### src/rtl/systolic_array_4x4.sv
// 4x4 output-stationary systolic matrix multiplier (C = L x R), serial byte load and unload.
// Optional build macro SYSTOLIC_SAT_OUT_EN: results saturate at 2^DATA_W-1 instead of truncating.
module systolic_array_4x4 #(
  parameter int DATA_W = 8,
  parameter int N      = 4,
  parameter int ACC_W  = 20
) (
  input  logic              clk_p,
  input  logic              rstn_p,
  input  logic              en_p,
  input  logic [DATA_W-1:0] p_shift_in,
  output logic [DATA_W-1:0] p_shift_out,
  output logic              ack_p
);

`ifdef SYSTOLIC_SAT_OUT_EN
  localparam bit SAT_OUT = 1'b1;
`else
  localparam bit SAT_OUT = 1'b0;
`endif

  typedef enum logic [2:0] {
    S_IDLE    = 3'd0,
    S_LOAD    = 3'd1,
    S_COMPUTE = 3'd2,
    S_OUTPUT  = 3'd3,
    S_DONE    = 3'd4
  } state_t;

  state_t r_state;
  state_t w_next;

  logic [4:0]          r_cnt;
  logic [DATA_W-1:0]   r_l   [N][N];
  logic [DATA_W-1:0]   r_r   [N][N];
  logic [DATA_W-1:0]   r_a   [N][N];
  logic [DATA_W-1:0]   r_b   [N][N];
  logic [ACC_W-1:0]    r_acc [N][N];

  logic [3:0]          w_dl     [N];
  logic [3:0]          w_dr     [N];
  logic [DATA_W-1:0]   w_feed_l [N];
  logic [DATA_W-1:0]   w_feed_r [N];
  logic [DATA_W-1:0]   w_a_in   [N][N];
  logic [DATA_W-1:0]   w_b_in   [N][N];
  logic [2*DATA_W-1:0] w_prod   [N][N];

  logic w_load_last;
  logic w_comp_last;
  logic w_out_last;

  assign w_load_last = (r_cnt == 5'd31);
  assign w_comp_last = (r_cnt == 5'd10);
  assign w_out_last  = (r_cnt == 5'd15);

  // Every acc bit is read so the truncating build and the saturating build share one datapath.
  function automatic logic [DATA_W-1:0] f_out_byte(input logic [ACC_W-1:0] acc);
    if (SAT_OUT && (|acc[ACC_W-1:DATA_W])) begin
      f_out_byte = {DATA_W{1'b1}};
    end else begin
      f_out_byte = acc[DATA_W-1:0];
    end
  endfunction

  // State register
  always_ff @(posedge clk_p or negedge rstn_p) begin
    if (!rstn_p) begin
      r_state <= S_IDLE;
    end else begin
      r_state <= w_next;
    end
  end

  // Next-state logic; dropping en_p mid-load abandons the job
  always_comb begin
    w_next = r_state;
    case (r_state)
      S_IDLE: begin
        if (en_p) w_next = S_LOAD;
        else      w_next = S_IDLE;
      end
      S_LOAD: begin
        if (!en_p)            w_next = S_IDLE;
        else if (w_load_last) w_next = S_COMPUTE;
        else                  w_next = S_LOAD;
      end
      S_COMPUTE: begin
        if (w_comp_last) w_next = S_OUTPUT;
        else             w_next = S_COMPUTE;
      end
      S_OUTPUT: begin
        if (w_out_last) w_next = S_DONE;
        else            w_next = S_OUTPUT;
      end
      S_DONE:  w_next = S_DONE;
      default: w_next = S_IDLE;
    endcase
  end

  // Phase counter: capture index, compute cycle, or output index
  always_ff @(posedge clk_p or negedge rstn_p) begin
    if (!rstn_p) begin
      r_cnt <= 5'd0;
    end else begin
      case (r_state)
        S_LOAD: begin
          if (!en_p || w_load_last) r_cnt <= 5'd0;
          else                      r_cnt <= r_cnt + 5'd1;
        end
        S_COMPUTE: begin
          if (w_comp_last) r_cnt <= 5'd0;
          else             r_cnt <= r_cnt + 5'd1;
        end
        S_OUTPUT: begin
          if (w_out_last) r_cnt <= 5'd0;
          else            r_cnt <= r_cnt + 5'd1;
        end
        default: r_cnt <= 5'd0;
      endcase
    end
  end

  // Operand capture: L rows arrive column 3 first, R columns arrive row 3 first
  always_ff @(posedge clk_p or negedge rstn_p) begin
    if (!rstn_p) begin
      for (int i = 0; i < N; i++) begin
        for (int j = 0; j < N; j++) begin
          r_l[i][j] <= {DATA_W{1'b0}};
          r_r[i][j] <= {DATA_W{1'b0}};
        end
      end
    end else if ((r_state == S_LOAD) && en_p) begin
      if (!r_cnt[4]) r_l[r_cnt[3:2]][~r_cnt[1:0]] <= p_shift_in;
      else           r_r[~r_cnt[1:0]][r_cnt[3:2]] <= p_shift_in;
    end
  end

  // Skewed edge feed: row i / column j see element (t - i) / (t - j), zero outside the window
  always_comb begin
    for (int i = 0; i < N; i++) begin
      w_dl[i]     = r_cnt[3:0] - 4'(i);
      w_dr[i]     = r_cnt[3:0] - 4'(i);
      w_feed_l[i] = {DATA_W{1'b0}};
      w_feed_r[i] = {DATA_W{1'b0}};
      if ((r_state == S_COMPUTE) && (r_cnt[3:0] >= 4'(i)) && (w_dl[i] < 4'd4)) begin
        w_feed_l[i] = r_l[i][w_dl[i][1:0]];
        w_feed_r[i] = r_r[w_dr[i][1:0]][i];
      end else begin
        w_feed_l[i] = {DATA_W{1'b0}};
        w_feed_r[i] = {DATA_W{1'b0}};
      end
    end
  end

  // PE operand routing and products
  always_comb begin
    for (int i = 0; i < N; i++) begin
      w_a_in[i][0] = w_feed_l[i];
      w_b_in[0][i] = w_feed_r[i];
    end
    for (int i = 0; i < N; i++) begin
      for (int j = 1; j < N; j++) begin
        w_a_in[i][j] = r_a[i][j-1];
        w_b_in[j][i] = r_b[j-1][i];
      end
    end
    for (int i = 0; i < N; i++) begin
      for (int j = 0; j < N; j++) begin
        w_prod[i][j] = {{DATA_W{1'b0}}, w_a_in[i][j]} * {{DATA_W{1'b0}}, w_b_in[i][j]};
      end
    end
  end

  // PE grid: accumulate and forward operands; IDLE clears it for the next job
  always_ff @(posedge clk_p or negedge rstn_p) begin
    if (!rstn_p) begin
      for (int i = 0; i < N; i++) begin
        for (int j = 0; j < N; j++) begin
          r_acc[i][j] <= {ACC_W{1'b0}};
          r_a[i][j]   <= {DATA_W{1'b0}};
          r_b[i][j]   <= {DATA_W{1'b0}};
        end
      end
    end else if (r_state == S_IDLE) begin
      for (int i = 0; i < N; i++) begin
        for (int j = 0; j < N; j++) begin
          r_acc[i][j] <= {ACC_W{1'b0}};
          r_a[i][j]   <= {DATA_W{1'b0}};
          r_b[i][j]   <= {DATA_W{1'b0}};
        end
      end
    end else if (r_state == S_COMPUTE) begin
      for (int i = 0; i < N; i++) begin
        for (int j = 0; j < N; j++) begin
          r_acc[i][j] <= r_acc[i][j] + {{(ACC_W-2*DATA_W){1'b0}}, w_prod[i][j]};
          r_a[i][j]   <= w_a_in[i][j];
          r_b[i][j]   <= w_b_in[i][j];
        end
      end
    end
  end

  // Registered result stream, row-major
  always_ff @(posedge clk_p or negedge rstn_p) begin
    if (!rstn_p) begin
      p_shift_out <= {DATA_W{1'b0}};
      ack_p       <= 1'b0;
    end else if (r_state == S_OUTPUT) begin
      p_shift_out <= f_out_byte(r_acc[r_cnt[3:2]][r_cnt[1:0]]);
      ack_p       <= 1'b1;
    end else begin
      p_shift_out <= {DATA_W{1'b0}};
      ack_p       <= 1'b0;
    end
  end

endmodule

### config.mk
export PLATFORM = asap7
export DESIGN_NAME = systolic_array_4x4
export DESIGN_NICKNAME = d
export VERILOG_FILES = /design/src/rtl/systolic_array_4x4.sv
export SDC_FILE = /design/constraint.sdc
export NUM_CORES = 2
export LEC_CHECK = 0
export BUFFER_PORTS_ARGS = -buffer_cell BUFx4_ASAP7_75t_R
export CORE_UTILIZATION = 60
export CORNER = BC
export CTS_CLUSTER_DIAMETER = 10
export DETAILED_ROUTE_END_ITERATION = 7
export PLACE_DENSITY_LB_ADDON = 0.1
export SLEW_MARGIN = 40
export SYNTH_ARGS = -nofsm -noshare
export SYNTH_HDL_FRONTEND = slang
export SYNTH_SLANG_ARGS = --single-unit
### constraint.sdc
# times in ps, capacitances in fF
create_clock -name clk_p -period 1750 [get_ports clk_p]
set_clock_uncertainty 5 [all_clocks]
set_input_delay 175 -clock clk_p [delete_from_list [all_inputs] [get_ports clk_p]]
set_output_delay 175 -clock clk_p [all_outputs]
set_load 0.5 [all_outputs]
Word level (Yosys, flattened, before mapping). Index checks and enable logic that the tools add are counted.

Flip-flop bits (word level): 785. Output and inout bits: 9.

Add/sub/neg operators: 20. Multiply operators: 16. Order comparisons: 15. Equal/unequal tests: 7. Muxes and demuxes: 66. Bitwise operators: 8. Reduce and logical (&&, ||, !) cells: 16.

Operator list (number): 320-bit two-way mux (2); 128-bit two-way mux (4); 20-bit by 16-bit adder with 20-bit output (16); 32-bit binary-select mux with 2-bit select (4); 128-bit bitwise mux (2); 8-bit by 8-bit multiplier with 16-bit output (16); 8-bit two-way mux (23); 80-bit binary-select mux with 2-bit select (1); 80-bit two-way mux (2); 32-bit demux with 2-bit select (2); 32-bit two-way mux (4); 8-bit binary-select mux with 2-bit select (4); 24-bit two-way mux (2); 20-bit binary-select mux with 2-bit select (1); 8-bit demux with 2-bit select (2); 16-bit two-way mux (2); 3-bit >= comparator (second input constant) (6); 2-bit inverter with 3-bit output (6); 4-bit by 3-bit less-than comparator with 1-bit output (second input constant) (4); 5-bit two-way mux (3); 3-bit one-hot mux with 5 select lines (1); 5-bit one-hot mux with 3 select lines (1); 5-bit by 4-bit equality test with 1-bit output (second input constant) (2); 1-bit logical AND (10); 20 further kinds (28).

Logic depth before layout (Yosys ltp).
Depth in word-level cells: 10. Depth in mapped cells: 26. Mapped depth without buffers: 22.

Worst setup path before layout. OpenSTA, ideal clock, no wires.

Path type: register to register. From: reg r_state[2]. To: reg r_acc[67] (netlist name). Setup time: 15.3 ps. Arrival: 595.7 ps. Data required time: 1729.7 ps. Slack: 1134.0 ps. Cell stages (with the launch flop): 23. Path buffers: 3. Cells stage by stage: DFFASRHQNx1 > AND2x2 > BUFx3 > AND5x2 > BUFx12f > BUFx6f > OAI21x1 > NOR2x1 > FAx1 > XNOR2x2 > FAx1 > FAx1 > XNOR2x2 > XNOR2x2 > XNOR2x2 > XNOR2x2 > XNOR2x2 > XNOR2x1 > XNOR2x2 > XNOR2x2 > XNOR2x1 > OR3x1 > OAI21x1.

Longest elaborated chain between the ends: 8. Elaborated cells on any way between the ends: 10. Classes of those cells: add/sub (1); mul (1); eq/ne (1); mux (3); reduce/logical (4).

Ends and longest elaborated chain: start, declared (line 30) `state_t r_state;`; start signal, assigned (line 70) `r_state <= w_next;`; 3-bit by 2-bit equality test with 1-bit output (line 145, 192); 1-bit logical AND (2 in series) (line 145) `if ((r_state == S_COMPUTE) && (r_cnt[3:0] >= 4'(i)) && (w_dl[i] < 4'd4)) begin`; 8-bit two-way mux (line 145); 8-bit by 8-bit multiplier with 16-bit output (line 169) `w_prod[i][j] = {{DATA_W{1'b0}}, w_a_in[i][j]} * {{DATA_W{1'b0}}, w_b_in[i][j]};`; 20-bit by 16-bit adder with 20-bit output (line 195) `r_acc[i][j] <= r_acc[i][j] + {{(ACC_W-2*DATA_W){1'b0}}, w_prod[i][j]};`; 320-bit two-way mux (line 192) `end else if (r_state == S_COMPUTE) begin`; 320-bit two-way mux (line 184) `end else if (r_state == S_IDLE) begin`; end signal, assigned by index (line 179) `r_acc[i][j] <= {ACC_W{1'b0}};`; end signal, assigned by index (line 187) `r_acc[i][j] <= {ACC_W{1'b0}};`; end signal, assigned by index (line 195); end, declared (line 38) `logic [ACC_W-1:0] r_acc [N][N];`.

Several ways; a longest one is shown, not always the timed one. The select of a mux whose other input is x is not followed. A chain may end at the register's enable or synchronous reset.

Worst setup path in the final report.
From: reg r_cnt[0]. To: reg r_acc[67] (netlist name).

Longest elaborated chain between the ends: 10. Elaborated cells on any way between the ends: 14. Classes of those cells: add/sub (2); mul (1); order compare (2); mux (6); bitwise (1); reduce/logical (2).

Ends and longest elaborated chain: start, declared (line 33) `logic [4:0] r_cnt;`; start signal, assigned (line 108) `else r_cnt <= r_cnt + 5'd1;`; start signal, assigned (line 112) `else r_cnt <= r_cnt + 5'd1;`; start signal, assigned (line 116) `else r_cnt <= r_cnt + 5'd1;`; 4-bit by 2-bit subtractor with 4-bit output; 2-bit inverter with 3-bit output; 8-bit binary-select mux with 2-bit select (line 146) `w_feed_l[i] = r_l[i][w_dl[i][1:0]];`; 8-bit two-way mux (not written as such) (2 in series) (line 146); 8-bit two-way mux (*) (line 145); 8-bit by 8-bit multiplier with 16-bit output (*) (line 169); 20-bit by 16-bit adder with 20-bit output (*) (line 195); 320-bit two-way mux (*) (line 192); 320-bit two-way mux (*) (line 184).

Every way passes the cells marked *; elsewhere a longest branch is shown, timed or not. The select of a mux whose other input is x is not followed.

==> impl_results.md <==
- Register area share after synthesis: 0.341
- CTS tree: done
- First-pass GRT wire length: 21,600 µm
- Final routed DRC violation total: 0
- Die area: 1230 µm²
- Starting Density: 0.604
- Max Cap Viol: 0
- Min-Delay Path Class: reg2reg
- Peak Freq: 1.20 GHz
- DRT iter0 DRCs: 1,243
- # resized after CTS: 0
- Setup violators final: 0
- Finished Layout Cells: 5,441
- Cell count after synthesis: 4,770
- Clock slew seen by the registers of the worst setup and hold paths: 14 ps
- HPWL after DPL: 9950 µm
- Overflow after GRT: 0
- Hold Buf Count CTS: 0
- Syn_area_per_cell: 0.138 µm²
- Worst slew pin tran: 190 ps
- Fillers: 5,943
- Fin nets: 5,358
- Number of distinct library cells after synthesis: 46
- Crit. End Element: flop
- Post-synth top area share: 0.341
- Final Util: 0.637
- Layout area overhead: 5.47%
- CP Launch Type: flop
- Num rows: 122
- Slew Viols, Final: 0
- IO Count: 20
- Wirelength per Cell: 2.58 µm
- Worst Setup Path Type: reg2reg
- Final period util: 0.475
- Yosys synthesis warning count: 1
- Antenna fix cells: 0
- Max_slew headroom: 0.406
- Peak supply drop: 0.00115 V
- Area leader, netlist: DFFASRHQNx1
- Clock buffer depth: 3
- Final ANT Viol Nets: 0
- GRT Total Usage: 0.137
- Yosys reg bits: 593
- Ys async rst share: 1.00
- CTS root buf: BUFx8
- H-tree level count: 2
- CP max FO: 82
- Sum of negative setup slack: 0 ps
- RSZ-0062 raised after global routing: false
- Vias per cell: 7.80
- GP Congestion: 0.610
- Vias in the first global route: 37,700
- Mapped cell area: 659 µm²
- Inserted Clock Buffers: 38
- Final min period: 831 ps
- Data required time of the worst path: 1802 ps
- Largest cells by area after synthesis: DFFASRHQNx1 (34%), XNOR2x2 (11%), FAx1 (7.4%)
- Layout cell share with drive strength beyond 1: 0.267
- Post-CTS Setup Bufs: 0
- Cells after DPL: 5,358
- Die width: 35.1 µm
- Run status: finished clean
- Die height: 35.1 µm
- Latest clock arrival within the worst-skew pair: 78 ps
- PortBufs: 19
- Worst EP arrival: 883 ps
- Pre-antenna DRT Iters: 4
- DR vias: 42,500
- Pwr Density: 1320 nW/µm²
- Final wirelength: 14,100 µm
- Clock Sinks: 593
- Lkg Pwr: 418 nW
- Hold Vio Cnt, Final: 0
- Ys flop type: DFFASRHQNx1
- Commonest non-fill, non-tap cells in the layout: DFFASRHQNx1 (593), TIEHIx1 (593), NOR2x1 (539)
- Core Area: 1090 µm²
- Largest net degree at the start of global routing: 142
==> worst max-delay path: stages, from the launching register on <==
cell,delay (ps)
DFFASRHQNx1,116
BUFx6f,40
OR3x2,36
AND5x2,66
OAI21x1,43
NOR2x1,21
FAx1,84
XNOR2x2,39
FAx1,41
FAx1,26
XNOR2x2,30
XNOR2x2,21
XNOR2x2,25
XNOR2x2,21
XNOR2x2,26
XNOR2x1,15
XNOR2x2,21
XNOR2x2,26
XNOR2x1,14
OR3x1,23
OAI21x1,7
==> cells in the mapped netlist, drive strengths merged, types with 3 or more instances <==
cell type / number
OAI21: 211
AO221: 3
MAJ: 82
XNOR2: 474
OA211: 206
AND2: 103
OAI22: 22
OR4: 5
INV: 442
AO21: 372
XOR2: 67
OR2: 258
BUF: 356
AO22: 26
FA: 240
OR3: 225
AOI21: 8
NOR2: 540
AO211: 12
AOI211: 3
AO32: 38
AND4: 13
NAND2: 305
OA21: 54
AND3: 103
DFFASRHQN: 593
==> state kept, by name (all words and copies together) (netlist names) <==
| signal | count |
|---|---|
| p_shift_out | 8 |
| r_b | 96 |
| r_r | 128 |
| r_state | 3 |
| ack_p | 1 |
| r_cnt | 5 |
| r_acc | 128 |
| r_a | 96 |
| r_l | 128 |
==> path summary, 6_finish.rpt <==
kind	cells after the start	to	from	slack, ps
worst max-delay path	20	r_acc[67]$_DFFE_PN0P_	r_cnt[0]$_DFF_PN0_	919
worst min-delay path	1	r_a[15]$_DFFE_PN0P_	r_a[15]$_DFFE_PN0P_	33
worst max register to register	20	r_acc[67]$_DFFE_PN0P_	r_cnt[0]$_DFF_PN0_	919
worst min register to register	1	r_a[15]$_DFFE_PN0P_	r_a[15]$_DFFE_PN0P_	33
max in group asynchronous	5	r_acc[87]$_DFFE_PN0P_	rstn_p	1375
min in group asynchronous	1	r_r[62]$_DFFE_PN0P_	rstn_p	96
==> layer usage <==
layer | up-vias | GRT usage | routed length, µm
M7 | - | 0 | 0
M6 | 0 | 0 | 1
M5 | 4 | 0.0133 | 174
M4 | 119 | 0.0250 | 1610
M3 | 2690 | 0.280 | 7080
M2 | 24800 | 0.354 | 5190
M1 | 14900 | - | -
==> report_power, final <==
group / leakage, nW / switching [mW] / total [mW] / internal (mW)
Combinational: 337 / 0.0829 / 0.118 / 0.0353
Clock: 15.4 / 0.214 / 0.438 / 0.224
Sequential: 66.1 / 0.00780 / 0.362 / 0.354
Total: 418 / 0.304 / 0.918 / 0.613
==> area by class of cell <==
| type | count | area [µm²] | area share |
|---|---|---|---|
| inverter | 442 | 19.4 | 0.0279 |
| sequential | 593 | 225 | 0.324 |
| clock buffer | 47 | 13.2 | 0.0189 |
| tie | 593 | 25.9 | 0.0373 |
| tap | 306 | 8.92 | 0.0128 |
| clock inverter | 21 | 5.03 | 0.00724 |
| timing repair buffer | 61 | 10.4 | 0.0150 |
| multi-input combinational | 3378 | 387 | 0.557 |
==> through the flow <==
step | area, µm² | setup WS [ps] | hold slack, ps | power (mW)
finish | 695 | 919 | 32.7 | 0.918
global route | 695 | 902 | 34.4 | 0.942
CTS | 690 | 948 | 33.1 | 0.913
detailed placement | 672 | 968 | 32.9 | 0.481
global placement | 671 | 973 | 32.7 | 0.481
floorplan | 685 | 1134 | 31.5 | 0.465
==> cell families after synthesis <==
family / count (synthesis) / synth area share
fa+ha+maj: 322 / 0.0907
other cells: 1 / 0.0000664
compound gates: 960 / 0.157
simple gates: 1555 / 0.208
buf+inv: 798 / 0.0712
xor+xnor: 541 / 0.132
flops: 593 / 0.341
No activity file was read; power rests on OpenSTA's default activity.
